$ cat src/rtl/gb_cpu_common_pkg.sv
// Shared CPU types: per-M-cycle control word, instruction schedules, condition codes,
// plus the opcode-fetch control word / schedule and the branch condition helper.
package gb_cpu_common_pkg;

  localparam int MAX_MCYCLES = 6;

  typedef enum logic [2:0] {
    REG16_NONE = 3'd0, REG16_PC, REG16_SP, REG16_HL, REG16_BC, REG16_DE, REG16_WZ
  } reg16_t;

  typedef enum logic [3:0] {
    REG_NONE = 4'd0, REG_IR, REG_A, REG_F, REG_B, REG_C, REG_D, REG_E,
    REG_H, REG_L, REG_W, REG_Z
  } reg8_t;

  typedef enum logic [1:0] {IDU_NOP = 2'd0, IDU_INC, IDU_DEC} idu_op_t;

  typedef enum logic [3:0] {
    ALU_NOP = 4'd0, ALU_ADD, ALU_ADC, ALU_SUB, ALU_SBC, ALU_AND, ALU_XOR, ALU_OR, ALU_CP
  } alu_op_t;

  typedef enum logic [1:0] {CC_NZ = 2'd0, CC_Z, CC_NC, CC_C} condition_code_t;

  typedef struct packed {
    reg16_t  addr_src;
    logic    receive_data_bus;
    reg8_t   data_dst;
    logic    write_data_bus;
    reg8_t   data_src;
    idu_op_t idu_op;
    reg16_t  idu_src;
    reg16_t  idu_dst;
    logic    idu_wren;
    alu_op_t alu_op;
    logic    cc_check;
  } control_signals_t;

  typedef struct packed {
    logic [2:0]                              m_cycles;
    condition_code_t                         condition;
    logic                                    cb_prefix_next;
    logic                                    bit_cmd;
    control_signals_t [MAX_MCYCLES-1:0]      instruction_controls;
  } schedule_t;

  localparam control_signals_t FETCH_CTRL = '{
    addr_src: REG16_PC, receive_data_bus: 1'b1, data_dst: REG_IR,
    write_data_bus: 1'b0, data_src: REG_NONE,
    idu_op: IDU_INC, idu_src: REG16_PC, idu_dst: REG16_PC, idu_wren: 1'b1,
    alu_op: ALU_NOP, cc_check: 1'b0
  };

  localparam schedule_t FETCH_SCHEDULE = '{
    m_cycles: 3'd1, condition: CC_NZ, cb_prefix_next: 1'b0, bit_cmd: 1'b0,
    instruction_controls: {{((MAX_MCYCLES-1)*$bits(control_signals_t)){1'b0}}, FETCH_CTRL}
  };

  function automatic logic cond_check(condition_code_t cc, logic z, logic c);
    logic res;
    unique case (cc)
      CC_NZ:   res = ~z;
      CC_Z:    res = z;
      CC_NC:   res = ~c;
      default: res = c;
    endcase
    return res;
  endfunction

endpackage

$ cat src/rtl/gb_cpu_sequencer.sv
// M-cycle sequencer: steps through the running instruction's schedule, handles
// conditional early exit, CB prefixing and interrupt dispatch insertion.
module gb_cpu_sequencer
  import gb_cpu_common_pkg::*;
(
  input  logic             clk,
  input  logic             rst_n,
  input  logic             mcycle_en,
  input  schedule_t        schedule_i,
  input  logic             flag_z,
  input  logic             flag_c,
  input  logic             irq_take,
  output control_signals_t ctrl_o,
  output logic [2:0]       cycle_idx_o,
  output logic             cb_mode_o,
  output logic             bit_cmd_o,
  output logic             irq_select_o,
  output logic             irq_active_o,
  output logic             boundary_o
);

  schedule_t  sched_q, sched_d;
  logic [2:0] idx_q, idx_d;
  logic       cb_q, cb_d;
  logic       irq_q, irq_d;

  logic [2:0] last_idx;
  logic       at_last;
  logic       cc_fail;

  // m_cycles of 0 runs as a single-cycle instruction; >6 saturates at entry 5
  always_comb begin
    if (sched_q.m_cycles == 3'd0)      last_idx = 3'd0;
    else if (sched_q.m_cycles >= 3'd6) last_idx = 3'd5;
    else                               last_idx = sched_q.m_cycles - 3'd1;
  end

  assign ctrl_o       = sched_q.instruction_controls[idx_q];
  assign at_last      = (idx_q == last_idx);
  assign cc_fail      = ctrl_o.cc_check & ~cond_check(sched_q.condition, flag_z, flag_c);
  assign boundary_o   = at_last | cc_fail;
  assign irq_select_o = at_last & irq_take & ~sched_q.cb_prefix_next & ~irq_q;
  assign cb_mode_o    = sched_q.cb_prefix_next & at_last;
  assign bit_cmd_o    = sched_q.bit_cmd;
  assign irq_active_o = irq_q;
  assign cycle_idx_o  = idx_q;

  always_comb begin
    sched_d = sched_q;
    idx_d   = idx_q;
    cb_d    = cb_q;
    irq_d   = irq_q;
    if (mcycle_en) begin
      // a failed condition on the final entry is irrelevant: reload wins
      if (at_last) begin
        sched_d = schedule_i;
        idx_d   = 3'd0;
        cb_d    = sched_q.cb_prefix_next;
        irq_d   = irq_select_o;
      end else if (cc_fail) begin
        idx_d = last_idx;
      end else begin
        idx_d = idx_q + 3'd1;
      end
    end
  end

  always_ff @(posedge clk) begin
    if (!rst_n) begin
      sched_q <= FETCH_SCHEDULE;
      idx_q   <= 3'd0;
      cb_q    <= 1'b0;
      irq_q   <= 1'b0;
    end else begin
      sched_q <= sched_d;
      idx_q   <= idx_d;
      cb_q    <= cb_d;
      irq_q   <= irq_d;
    end
  end

endmodule

$ cat config.mk
export PLATFORM = ihp-sg13g2
export DESIGN_NAME = gb_cpu_sequencer
export DESIGN_NICKNAME = d
export VERILOG_FILES = /design/src/rtl/gb_cpu_common_pkg.sv /design/src/rtl/gb_cpu_sequencer.sv
export SDC_FILE = /design/constraint.sdc
export NUM_CORES = 1
export LEC_CHECK = 0
export ABC_AREA = 1
export BUFFER_PORTS_ARGS = -buffer_cell sg13g2_buf_2
export CAP_MARGIN = 40
export CORE_ASPECT_RATIO = 0.9
export CORE_MARGIN = 20
export CORE_UTILIZATION = 50
export DETAILED_ROUTE_END_ITERATION = 6
export GPL_TIMING_DRIVEN = 0
export PLACE_DENSITY = 0.79
export SLEW_MARGIN = 10
export SYNTH_ARGS = -nofsm -noshare
export SYNTH_HDL_FRONTEND = slang
export SYNTH_SLANG_ARGS = --single-unit
$ cat constraint.sdc
create_clock -name clk -period 1.1 [get_ports clk]
set_input_delay 0.165 -clock clk [delete_from_list [all_inputs] [get_ports clk]]
set_output_delay 0.165 -clock clk [all_outputs]
set_load 0.05 [all_outputs]
Yosys cells after proc, flatten, opt, wreduce, memory -nomap -nowiden
Cells that the tools add are included.

operators by class
  $add $sub $neg = 2
  $lt $le $gt $ge = 2
  eq/ne operators = 3
  mux-type cells = 7
  bitwise gates (word level) = 11
  reductions and logical operators = 3

operator list
  kind                 count
  $bmux 27 s3          1
  $mux 27              1
  $mux 3               4
  $and 1x1->1          5
  $not 1->1            5
  $lt 3x4->1 const B   1
  $add 3x1->3 const B  1
  $eq 3x3->1           1
  $ge 3x3->1 const B   1
  $logic_not 3->1      1
  $pmux 1 s3           1
  $sub 3x1->3 const B  1
  $eq 2x1->1 const B   1
  $eq 2x2->1 const B   1
  $logic_not 2->1      1
  $reduce_and 2->1     1
  $or 1x1->1           1

word-level totals
  flip-flop bits (word level) = 173
  logic and storage cells = 100

Depth between registers and ports, before layout
Gate-level depths: netlist of run 1.

  word-level depth = 7
  depth in mapped cells = 13
  depth with buffers taken out = 12

Least setup slack after synthesis of run 1
OpenSTA, ideal clock, no wires.

  path type = register -> output
  start point = register idx_q[0] (netlist: cycle_idx_o[0])
  end point = output boundary_o
  data arrival time = 1.291 ns
  data required time = 0.935 ns
  setup slack = -0.356 ns
  cell stages (with the launch flop) = 10
  buffers on the path = 2
  path through = dfrbpq_1 -> buf_2 -> buf_2 -> nand2_1 -> nand2_1 -> nand2_1 -> nand2_1 -> nand2_2 -> nand2_1 -> nand2_1

RTL lines
  what                    line                    text
  from (decl)             gb_cpu_sequencer.sv:23  logic [2:0] idx_q, idx_d;
  from (signal assigned)  gb_cpu_sequencer.sv:76  idx_q <= idx_d;
  to (decl)               gb_cpu_sequencer.sv:19  output logic boundary_o

Worst setup path in the final report of run 1
  start point = register sched_q[167] (netlist bit)
  end point = register sched_q[90] (netlist bit)

on the way
  word-level cells in the longest chain between the ends = 5
  elaborated cells on any way between the ends = 7
  those cells by class = 1 x add/sub; 1 x order compare; 1 x eq/ne; 2 x mux; 2 x reduce/logical

RTL lines
  what                                              line                                            text
  from (decl)                                       gb_cpu_sequencer.sv:22                          schedule_t sched_q, sched_d;
  from (signal assigned)                            gb_cpu_sequencer.sv:75                          sched_q <= sched_d;
  $sub 3x1->3 / $ge 3x3->1 (equally long branches)  gb_cpu_sequencer.sv:35, gb_cpu_sequencer.sv:34
  $mux 3                                            gb_cpu_sequencer.sv:34                          else if (sched_q.m_cycles >= 3'd6) last_idx = 3'd5;
  $mux 3 (*)                                        gb_cpu_sequencer.sv:33                          if (sched_q.m_cycles == 3'd0) last_idx = 3'd0;
  $eq 3x3->1 (*)                                    gb_cpu_sequencer.sv:39                          assign at_last = (idx_q == last_idx);
  $reduce_and 2->1 (no line) (*)                    n/a

Every way passes the cells marked *; elsewhere a longest branch is shown, timed or not.
A chain may end at the register's enable or synchronous reset.

==> results of run 1 <==
## repair_timing
item,CTS,global route
pin swaps,106,130
setup endpoints to repair,203,204
hold endpoints to repair,86,9
setup buffers,79,61
resized for setup,459,173
hold buffers,86,9
## synthesized netlist by cell type, drive strengths merged
master / n
o21ai: 217
xor2: 1
nor2: 8
tiehi: 1
dfrbpq: 173
nand2b: 8
a22oi: 26
nor2b: 3
nand3: 15
inv: 179
a21oi: 218
a21o: 26
nand2: 62
buf: 82
xnor2: 4
and3: 1
## flip-flops by register name (all words and copies together), names as in the netlist
signal and count:
cycle_idx_o 3, irq_active_o 1, sched_q 168, bit_cmd_o 1
## cell type report
cell class	count	area, sq um	share of cell area
inverters	179	1056	0.03571
flip-flops and latches	173	8486	0.2869
multi-input cells	589	6448	0.2180
clock buffers	49	1504	0.05086
repair buffers	506	8785	0.2971
tie cells	173	1256	0.04245
plain buffers	72	1969	0.06656
clock inverters	13	70.76	0.002393
## logic make-up after synthesis
kind of cell,after synthesis
buffers and inverters,261
xor gates and xnor gates,5
AOI/OAI and AO/OA,487
and+or+nand+nor,97
DFF,173
other,1
## power groups by stage
stage                     clock network, mW  logic [mW]  registers [mW]
after floorplan                           0        8.87            12.7
after global placement                    0        11.9            12.7
after detailed placement                  0        12.8            12.8
after CTS                              6.45        22.1            12.8
after global routing                   7.06        27.4            13.3
final                                  6.95        27.0            13.3
## worst min path at each step
stage	from	end	slack [ns]	depth (start not counted)
after global placement	sched_q[156]	sched_q[156]	0.28	2
after CTS	schedule_i[55]	sched_q[55]	0.003	3
after detailed placement	sched_q[160]	sched_q[160]	0.28	2
final	schedule_i[63]	sched_q[63]	0.02	3
after global routing	schedule_i[48]	sched_q[48]	-0.007	3
after floorplan	sched_q[55]	sched_q[55]	0.27	2
## layer usage
layer,up-vias,GRT usage,wire length [microns]
Metal5,-,0,560
Metal4,92,0.05338,18320
Metal3,1899,0.2470,30900
Metal2,6151,0.4457,34470
Metal1,4844,-,-
## worst max-delay path: stages (launching register included)
cell and delay, ns:
dfrbpq_2 0.21, o21ai_1 0.16, buf_1 0.15, xnor2_1 0.23, nand2_2 0.11, nor2b_2 0.10, nand2_2 0.08, buf_8 0.09
buf_16 0.08, buf_16 0.07, buf_16 0.08, buf_16 0.07, buf_16 0.07, buf_1 0.07, o21ai_1 0.21, a21oi_1 0.11
==> run summary, run 1 <==
root buffer cell -> buf_8
CP endpoint -> sched_q[90]
antenna cells -> 0
Synth warnings -> 1
Synth top area share -> 0.5346
total grt overflow -> 0
Nets -> 1918
R2R Path Start -> sched_q[167]
Arr. time, crit path -> 2.30 ns
CTS sink count -> 173
Combinational Power Share -> 0.572
final worst path period need -> 2.052 ns
WP data required -> 1.35 ns
synthesized area -> 15850 sq um
Setup Crit Path Kind -> register to register
Seq/Total Area, Yosys -> 0.5346
dpl ws -> -1.554 ns
# IOs -> 210
relative slew slack -> 0.8717
number of global-route vias before repair -> 11110
#FFs+latches synth -> 173
Longest Clk Path Bufs -> 3
pin count of the biggest net entering global routing -> 17
Buffers on Ports -> 208
Core Area -> 30430 sq um
top cells by area, synth -> dfrbpq_1, a21oi_1, o21ai_1
# fillers -> 287
final instance area -> 29570 sq um
DR WL/cell -> 48.03 microns
status -> finished with violations
Layout Area Growth over Synthesis -> 86.54%
mux cell area share after synthesis -> 0
RePlAce Congestion -> 0.5646
Tot GR Track Use -> 0.1800
routed via count -> 12990
CP Launch Type -> register
syn_area_per_cell -> 15.48 sq um
CTS tree -> built
RSZ-0062 raised after global routing -> yes
Slew @ Worst Pin -> 0.3218 ns
HP Class -> input pin to register
crit path max fanout -> 6
Setup TNS -> -157.45 ns
max-fanout violation count -> 1
fin crit share -> 1.865
initial antenna violation count -> 0
Initial Util -> 0.5210
R2R depth -> 15
Yosys top cell by area -> dfrbpq_1
Static Leak -> 540.3 nW
Slew Limit Fails -> 0
cell area power density -> 1598 nW/um^2
Die X -> 227.7 microns
most frequent cells in the layout -> o21ai_1, buf_2, inv_1, tiehi, a21oi_2
CTS Buf Count -> 49
Total Routed Length -> 84250 microns
max_cap viols -> 0
CP startpoint -> sched_q[167]
global-route wire length before repair -> 94150 microns
Die H -> 208.9 microns
Max Clock Freq -> 487.4 MHz
r2r setup slk -> -0.95 ns
post-synth cell types -> 24
DRT Pass-1 Iters -> 5
layout cell share with drive strength beyond 1 -> 0.3940
DRC violations left -> 0
n_taps -> 0
clock share of power -> 0.147
internal power -> 30.89 mW
RR Endpoint -> sched_q[90]
DP Cell Count -> 1485
simple-gate share of the synthesized area -> 0.04841
Cell Area, Placed -> 20550 sq um
post-synthesis xor/xnor area fraction -> 0.004578
fin cells -> 1754
fin util -> 0.9720
Flop pwr share -> 0.281
Final WS setup -> -0.9517 ns
worst skew pair latency -> 0.40 ns
DRT iter0 DRCs -> 2167
H-Tree Depth -> 5
switching pwr -> 16.37 mW
commonest non-fill, non-tap cell in the layout -> o21ai_1
complex-gate fraction of the synthesized area -> 0.2876
ANT nets after route -> 0
post-route total power -> 47.25 mW
failing checks -> max-fanout violations, negative setup slack
HPWL Detailed -> 36140 microns
Peak VDD IR -> 21.68 mV
setup violators final -> 204
largest family of logic cells by synthesized area -> compound AO/OA/AOI/OAI gates
CP endpoint kind -> register
worst hold margin -> 0.02018 ns
switching share of power -> 0.3463
Layout Skew -> 0.02892 ns
via/cell ratio -> 7.404
final hold vios -> 0
Rows -> 43
Cells after Synth -> 1024
Die Area -> 47570 sq um
Reg clk slew, reported paths -> 0.03 ns
Note: power is estimated with default switching activity, not from simulation.
==> run 2: changes to the inputs <==
--- a/config.mk
+++ b/config.mk
@@ -5,7 +5,6 @@
 export SDC_FILE = /design/constraint.sdc
 export NUM_CORES = 1
 export LEC_CHECK = 0
-export ABC_AREA = 1
 export BUFFER_PORTS_ARGS = -buffer_cell sg13g2_buf_2
 export CAP_MARGIN = 40
 export CORE_ASPECT_RATIO = 0.9
@@ -13,7 +12,7 @@
 export CORE_UTILIZATION = 50
 export DETAILED_ROUTE_END_ITERATION = 6
 export GPL_TIMING_DRIVEN = 0
-export PLACE_DENSITY = 0.79
+export PLACE_DENSITY = 0.78
 export SLEW_MARGIN = 10
 export SYNTH_ARGS = -nofsm -noshare
 export SYNTH_HDL_FRONTEND = slang
==> run 2 against run 1 <==
Against the previous run: the flow still finishes with violations (max-fanout violations, negative setup slack); combinational power is 85% lower; largest cell class is now sequential cells; design area fell by 19%; synthesized cell count is 24% lower; largest power group is now registers; first-iteration DRC count is 83% lower; routed wire length is 48% lower.
==> run summary, run 2 <==
status -> finished with violations
failing checks -> max-fanout violations, negative setup slack
CTS sink count -> 173 (unchanged)
Max Clock Freq -> 547.0 MHz (+12%)
ANT nets after route -> 0 (unchanged)
worst stage delay on the critical path -> 0.20 ns (-0.03 ns)
Synth warnings -> 1 (unchanged)
post-route total power -> 20.08 mW (-58%)
Yosys top cell by area -> dfrbpq_1
Slew @ Worst Pin -> 0.3052 ns (-0.01652 ns)
worst skew pair latency -> 0.38 ns (-0.02 ns)
Cell Chain, Critical Path -> buf_8 -> buf_16 -> buf_2 -> buf_16 -> nor2_2 -> a21o_1 -> a221oi_1 -> nand3b_1 -> buf_8 -> buf_8 -> buf_16 -> buf_16 -> buf_16 -> buf_8 -> mux2_1 -> and2_1
internal power -> 16.06 mW (-48%)
global-route wire length before repair -> 63110 microns (-33%)
#FFs+latches synth -> 173 (unchanged)
Post-synth top cells -> and2_1, dfrbpq_1, mux2_1
cell area power density -> 841.0 nW/um^2 (-47%)
crit path max fanout -> 8 (+2)
max_cap viols -> 0 (unchanged)
Die X -> 232.7 microns (+2.2%)
CP dominant cell by count -> buf_16
Peak VDD IR -> 17.67 mV (-19%)
DR WL/cell -> 33.13 microns (-31%)
DRC violations left -> 0 (unchanged)
dpl ws -> -1.446 ns (+0.1084 ns)
Rows -> 45 (+4.7%)
relative slew slack -> 0.8783 (+0.006590)
RePlAce Congestion -> 0.5430 (-3.8%)
layout cell share with drive strength beyond 1 -> 0.3051 (-0.08882)
most frequent cell after synthesis -> and2_1
CP Launch Type -> register
n_taps -> 0 (unchanged)
worst hold margin -> 0.02669 ns (+0.006513 ns)
routed via count -> 7095 (-45%)
clock share of power -> 0.325 (+0.178)
cell family with the largest share of critical-path delay -> buffers and inverters
most frequent cells in the layout -> buf_2, and2_1, tiehi, dfrbpq_1, mux2_1
Core Area -> 32740 sq um (+7.6%)
Nets -> 1487 (-22%)
Longest Clk Path Bufs -> 3 (unchanged)
HPWL Detailed -> 34600 microns (-4.3%)
Synth top area share -> 0.5069 (-0.02765)
via/cell ratio -> 5.359 (-28%)
Setup Crit Path Kind -> register to register
setup violators final -> 203 (-0.49%)
CTS Buf Count -> 49 (unchanged)
slowest CP cell -> a221oi_1
Static Leak -> 787.1 nW (+46%)
Die Area -> 49680 sq um (+4.4%)
Reg clk slew, reported paths -> 0.03 ns (about the same)
# IOs -> 210 (unchanged)
WP data required -> 1.35 ns (about the same)
Seq/Total Area, Yosys -> 0.5069 (-0.02765)
Cells after Synth -> 782 (-24%)
switching share of power -> 0.2004 (-0.1460)
top cells by area, synth -> dfrbpq_1, mux2_1, and2_1
Die H -> 213.5 microns (+2.2%)
Tot GR Track Use -> 0.1167 (-0.06332)
CP bufs+invs -> 10 (+2)
Slew Limit Fails -> 0 (unchanged)
fin crit share -> 1.662 (-0.2034)
commonest non-fill, non-tap cell in the layout -> buf_2
CTS tree -> built
initial antenna violation count -> 0 (unchanged)
CP endpoint kind -> register
# fillers -> 1382 (+380%)
Top reg by flops -> sched_q
Arr. time, crit path -> 2.08 ns (-0.22 ns)
Combinational Power Share -> 0.205 (-0.367)
DRT iter0 DRCs -> 379 (-83%)
Final WS setup -> -0.7281 ns (+0.2237 ns)
HP Class -> input pin to register
max-fanout violation count -> 1 (unchanged)
Layout Area Growth over Synthesis -> 42.82%
total grt overflow -> 0 (unchanged)
RSZ-0062 raised after global routing -> yes
Layout Skew -> 0.008512 ns (-0.02041 ns)
root buffer cell -> buf_8
pin count of the biggest net entering global routing -> 17 (unchanged)
switching pwr -> 4.024 mW (-75%)
synthesized area -> 16720 sq um (+5.4%)
max reg flops -> 168 (unchanged)
Initial Util -> 0.5106 (-0.01044)
H-Tree Depth -> 5 (unchanged)
final hold vios -> 0 (unchanged)
Buffers on Ports -> 208 (unchanged)
final worst path period need -> 1.828 ns (-0.2237 ns)
syn_area_per_cell -> 21.38 sq um (+38%)
register area -> 8486 sq um (unchanged)
DRT Pass-1 Iters -> 5 (unchanged)
number of global-route vias before repair -> 7796 (-30%)
antenna cells -> 0 (unchanged)
area of the multi-input gates -> 7256 sq um (+13%)
Synth Flop Type -> dfrbpq_1
Flop pwr share -> 0.470 (+0.189)
post-synth cell types -> 28 (+17%)
Total Routed Length -> 43860 microns (-48%)
## run 2: cell count changes after synthesis, moves of 11 or more
cell / change
buf_16: +11
and2_1: +191
mux4_1: +26
a21oi_1: -190
a22oi_1: -23
buf_4: -21
nor2b_1: +11
mux2_1: +166
nand2_1: -25
inv_1: -168
o21ai_1: -171
nand3_1: -13
a21o_1: -22
## run 2: layer usage
metal	vias up	part of all wire	wire, microns	GRT usage
Metal3	159	0.43	18850	0.1827
Metal5	-	0.00016	7	0
Metal4	2	0.030	1302	0.004630
Metal1	3768	-	-	-
Metal2	3166	0.54	23700	0.2929
## run 2: layout make-up
class | instances | area share
Buffer | 56 | 0.05282
Clock buffer | 50 | 0.06330
Clock inverter | 13 | 0.002964
Inverter | 8 | 0.001976
Multi-Input combinational cell | 539 | 0.3039
Sequential cell | 173 | 0.3554
Tie cell | 173 | 0.05259
Timing Repair Buffer | 312 | 0.1670
## run 2: path summary, 6_finish.rpt
kind / start / to / slack (ns) / cells after the start
setup reg to reg: cycle_idx_o[0] / sched_q[52] / -0.73 / 16
hold reg to reg: sched_q[9] / sched_q[9] / 0.32 / 2
setup / recovery: cycle_idx_o[0] / sched_q[52] / -0.73 / 16
hold / removal: schedule_i[24] / sched_q[24] / 0.03 / 3
## run 2: through the flow
| step | TNS [ns] | utilization | cell area [sq um] | cells |
|---|---|---|---|---|
| after global routing | -137.99 | 0.7292 | 23880 | 1324 |
| final | -127.42 | 0.7292 | 23880 | 1324 |
| after floorplan | -45.35 | - | 18200 | 954 |
| after detailed placement | -199.35 | 0.6265 | 20510 | 1220 |
| after global placement | -48.52 | 0.6136 | 20090 | 1162 |
| after CTS | -102.40 | 0.7207 | 23600 | 1319 |
## run 2: repair_timing
| item | 4_1_cts | 5_1_grt |
|---|---|---|
| setup endpoints to repair | 203 | 203 |
| endpoints found under the hold margin | 7 | 0 |
| hold buffers | 7 | 0 |
| pin swaps | 33 | 18 |
| gates resized for setup | 179 | 49 |
| setup buffers | 31 | 15 |
## run 2: cell families after synthesis
family / after synthesis / share of synthesized area
AND/OR/NAND/NOR: 263 / 0.1382
other: 1 / 0.0004341
AO/OA/AOI/OAI: 83 / 0.04688
buffers and inverters: 69 / 0.06729
flip-flops: 173 / 0.5069
XOR/XNOR: 1 / 0.0008682
multiplexers: 192 / 0.2394
## run 2: power by group through the flow
| stage | clock, mW | combinational (mW) | sequential, mW |
|---|---|---|---|
| 6_report | 6.52 | 4.12 | 9.44 |
| 5_1_grt | 6.83 | 4.35 | 9.48 |
| 4_1_cts | 6.54 | 3.97 | 9.43 |
| 3_5_place_dp | 0 | 3.42 | 9.50 |
| 3_3_place_gp | 0 | 3.22 | 9.48 |
| 2_1_floorplan | 0 | 2.49 | 9.43 |
## run 2: tightest hold or removal path: cells and delay by family
kind | cells | cell delay, ns
AO/OA/AOI/OAI | 1 | 0.07
buffers and inverters | 1 | 0.06
AND/OR/NAND/NOR | 1 | 0.06
==> run 3: changes to the inputs <==
--- a/config.mk
+++ b/config.mk
@@ -9,10 +9,10 @@
 export CAP_MARGIN = 40
 export CORE_ASPECT_RATIO = 0.9
 export CORE_MARGIN = 20
-export CORE_UTILIZATION = 50
+export CORE_UTILIZATION = 56
 export DETAILED_ROUTE_END_ITERATION = 6
 export GPL_TIMING_DRIVEN = 0
-export PLACE_DENSITY = 0.78
+export PLACE_DENSITY = 0.83
 export SLEW_MARGIN = 10
 export SYNTH_ARGS = -nofsm -noshare
 export SYNTH_HDL_FRONTEND = slang
==> constraint.sdc (replaced) <==
create_clock -name clk -period 2.1 [get_ports clk]
set_input_delay 0.315 -clock clk [delete_from_list [all_inputs] [get_ports clk]]
set_output_delay 0.315 -clock clk [all_outputs]
set_load 0.05 [all_outputs]
==> run 3 against run 2 <==
Against the previous run: via count down 1.2%; count of clock-buffer cells in the layout shrank 1; hold slack better by 0.13 ns; sequential cell count unchanged; design area is 7.0% lower; setup slack better by 0.81 ns; combinational power shrank 56%; die area is 8.8% lower; the run ends with max-fanout violations unresolved; clock skew is 0.0016 ns lower; routed wire length shrank 5.4%; utilization rose by 4.0 points.
==> run summary, run 3 (synthesis results as in run 2) <==
status -> finished with violations
failing checks -> max-fanout violations
global-route wire length before repair -> 59370 microns (-5.9%)
Hold Path Stages -> 3 (unchanged)
Cell Chain, Critical Path -> buf_4 -> buf_4 -> buf_8 -> buf_16 -> buf_8 -> buf_8 -> mux4_1 -> nand2_1 -> o21ai_1 -> buf_2
Crit. path cell count -> 10 (-6)
routed via count -> 7010 (-1.2%)
Slew Limit Fails -> 0 (unchanged)
layout cell share with drive strength beyond 1 -> 0.2512 (-0.05397)
fin util -> 0.7691 (+0.03983)
RSZ-0062 raised after global routing -> no
max_cap viols -> 0 (unchanged)
cell area power density -> 456.4 nW/um^2 (-46%)
pin count of the biggest net entering global routing -> 17 (unchanged)
number of global-route vias before repair -> 7436 (-4.6%)
CP Launch Type -> register
Metal2 wire length -> 22350 microns (-5.7%)
DR WL/cell -> 32.35 microns (-2.3%)
setup violators final -> 0 (-100%)
CTS sink count -> 173 (unchanged)
antenna cells -> 0 (unchanged)
final instance area -> 22210 sq um (-7.0%)
Metal3 WL -> 17940 microns (-4.8%)
CTS Buf Count -> 49 (unchanged)
Die H -> 203.9 microns (-4.5%)
most frequent cells in the layout -> buf_2, and2_1, tiehi, dfrbpq_1, mux2_1
post-CTS setup buffers -> 0 (-100%)
Tot GR Track Use -> 0.1205 (+0.003865)
cell family with the largest share of critical-path delay -> buffers and inverters
Max Clock Freq -> 495.2 MHz
dpl ws -> -0.5229 ns (+0.9232 ns)
initial antenna violation count -> 0 (unchanged)
final worst path period need -> 2.019 ns
DRC violations left -> 0 (unchanged)
Slew @ Worst Pin -> 0.3198 ns (+0.01454 ns)
H-Tree Depth -> 5 (unchanged)
ANT nets after route -> 0 (unchanged)
Layout Area Growth over Synthesis -> 32.86%
Initial Util -> 0.5788 (+0.06823)
Static Leak -> 607.2 nW (-23%)
final hold vios -> 0 (unchanged)
Die Area -> 45290 sq um (-8.8%)
via/cell ratio -> 5.468 (+2.0%)
Core Area -> 28880 sq um (-12%)
total grt overflow -> 0 (unchanged)
DRT iter0 DRCs -> 372 (-1.8%)
Setup Crit Path Kind -> register to output port
cts hold-fix bufs -> 0 (-7)
# IOs -> 210 (unchanged)
worst hold margin -> 0.1596 ns (+0.1329 ns)
fin crit share -> 0.9615
Peak VDD IR -> 8.867 mV (-50%)
routed wl Metal4 -> 1191 microns (-8.5%)
Buffers on Ports -> 208 (unchanged)
Cell Area, Placed -> 20270 sq um (-1.2%)
root buffer cell -> buf_8
DRT Pass-1 Iters -> 4 (-1)
R2R depth -> 13 (-3)
max reg flops -> 168 (unchanged)
Rows -> 42 (-6.7%)
WP data required -> 1.78 ns (+0.43 ns)
Reg clk slew, reported paths -> 0.03 ns (about the same)
HP Class -> input pin to register
Final WS setup -> 0.08081 ns (+0.8089 ns)
Nets -> 1446 (-2.8%)
Total Routed Length -> 41480 microns (-5.4%)
crit path max fanout -> 8 (unchanged)
relative slew slack -> 0.8725 (-0.005799)
CP endpoint kind -> output port
Longest Clk Path Bufs -> 3 (unchanged)
worst stage delay on the critical path -> 0.27 ns (+0.07 ns)
post-route total power -> 10.14 mW (-50%)
Arr. time, crit path -> 1.70 ns (-0.38 ns)
CP dominant cell by count -> buf_8
Top reg by flops -> sched_q
RePlAce Congestion -> 0.5388 (-0.77%)
max-fanout violation count -> 1 (unchanged)
n_taps -> 0 (unchanged)
CTS tree -> built
Die X -> 222.1 microns (-4.6%)
worst skew pair latency -> 0.37 ns (about the same)
HPWL Detailed -> 33600 microns (-2.9%)
slowest CP cell -> mux4_1
commonest non-fill, non-tap cell in the layout -> buf_2
CP bufs+invs -> 7 (-3)
Layout Skew -> 0.006911 ns (-0.001601 ns)
## run 3: where the power goes
| part | internal [mW] | total, mW | switching (mW) |
|---|---|---|---|
| Sequential | 4.83 | 4.94 | 0.108 |
| Clock | 2.28 | 3.39 | 1.12 |
| Combinational | 1.02 | 1.81 | 0.792 |
## run 3: timing repair
item	CTS	global route
pin swaps	1	1
resized for setup	46	29
setup endpoints to repair	112	93
## run 3: final timing paths
path                                     start  slack (ns)     endpoint
worst min register to register     sched_q[23]        0.34  sched_q[23]
worst min-delay path            schedule_i[23]        0.16  sched_q[23]
worst max register to register  cycle_idx_o[0]        0.16   sched_q[4]
worst max-delay path            cycle_idx_o[0]        0.08    ctrl_o[6]
## run 3: cell type report
cell class                      instances  area [sq um]
Sequential cell                       173          8477
Multi-Input combinational cell        539          7114
Fill cell                            1172          6670
Timing Repair Buffer                  266          2580
Clock buffer                           49          1504
Tie cell                              173          1256
Buffer                                 61          1165
Clock inverter                         13         70.76
Inverter                                8         45.36
## run 3: routing by layer
metal / up-vias / part of all wire / GRT usage
Metal1: 3668 / - / -
Metal4: 0 / 0.029 / 0.003364
Metal3: 187 / 0.43 / 0.1898
Metal2: 3155 / 0.54 / 0.3000
Metal5: - / 0 / 0
## run 3: per-stage QoR
step | std cells | setup TNS [ns]
2_1_floorplan | 954 | 0
3_3_place_gp | 1162 | 0
3_5_place_dp | 1220 | -35.66
4_1_cts | 1282 | 0
5_1_grt | 1282 | 0
6_report | 1282 | 0
## run 3: worst min-delay path, stage by stage
cell	delay, ns
buf_2	0.06
nor2_1	0.06
o21ai_1	0.06
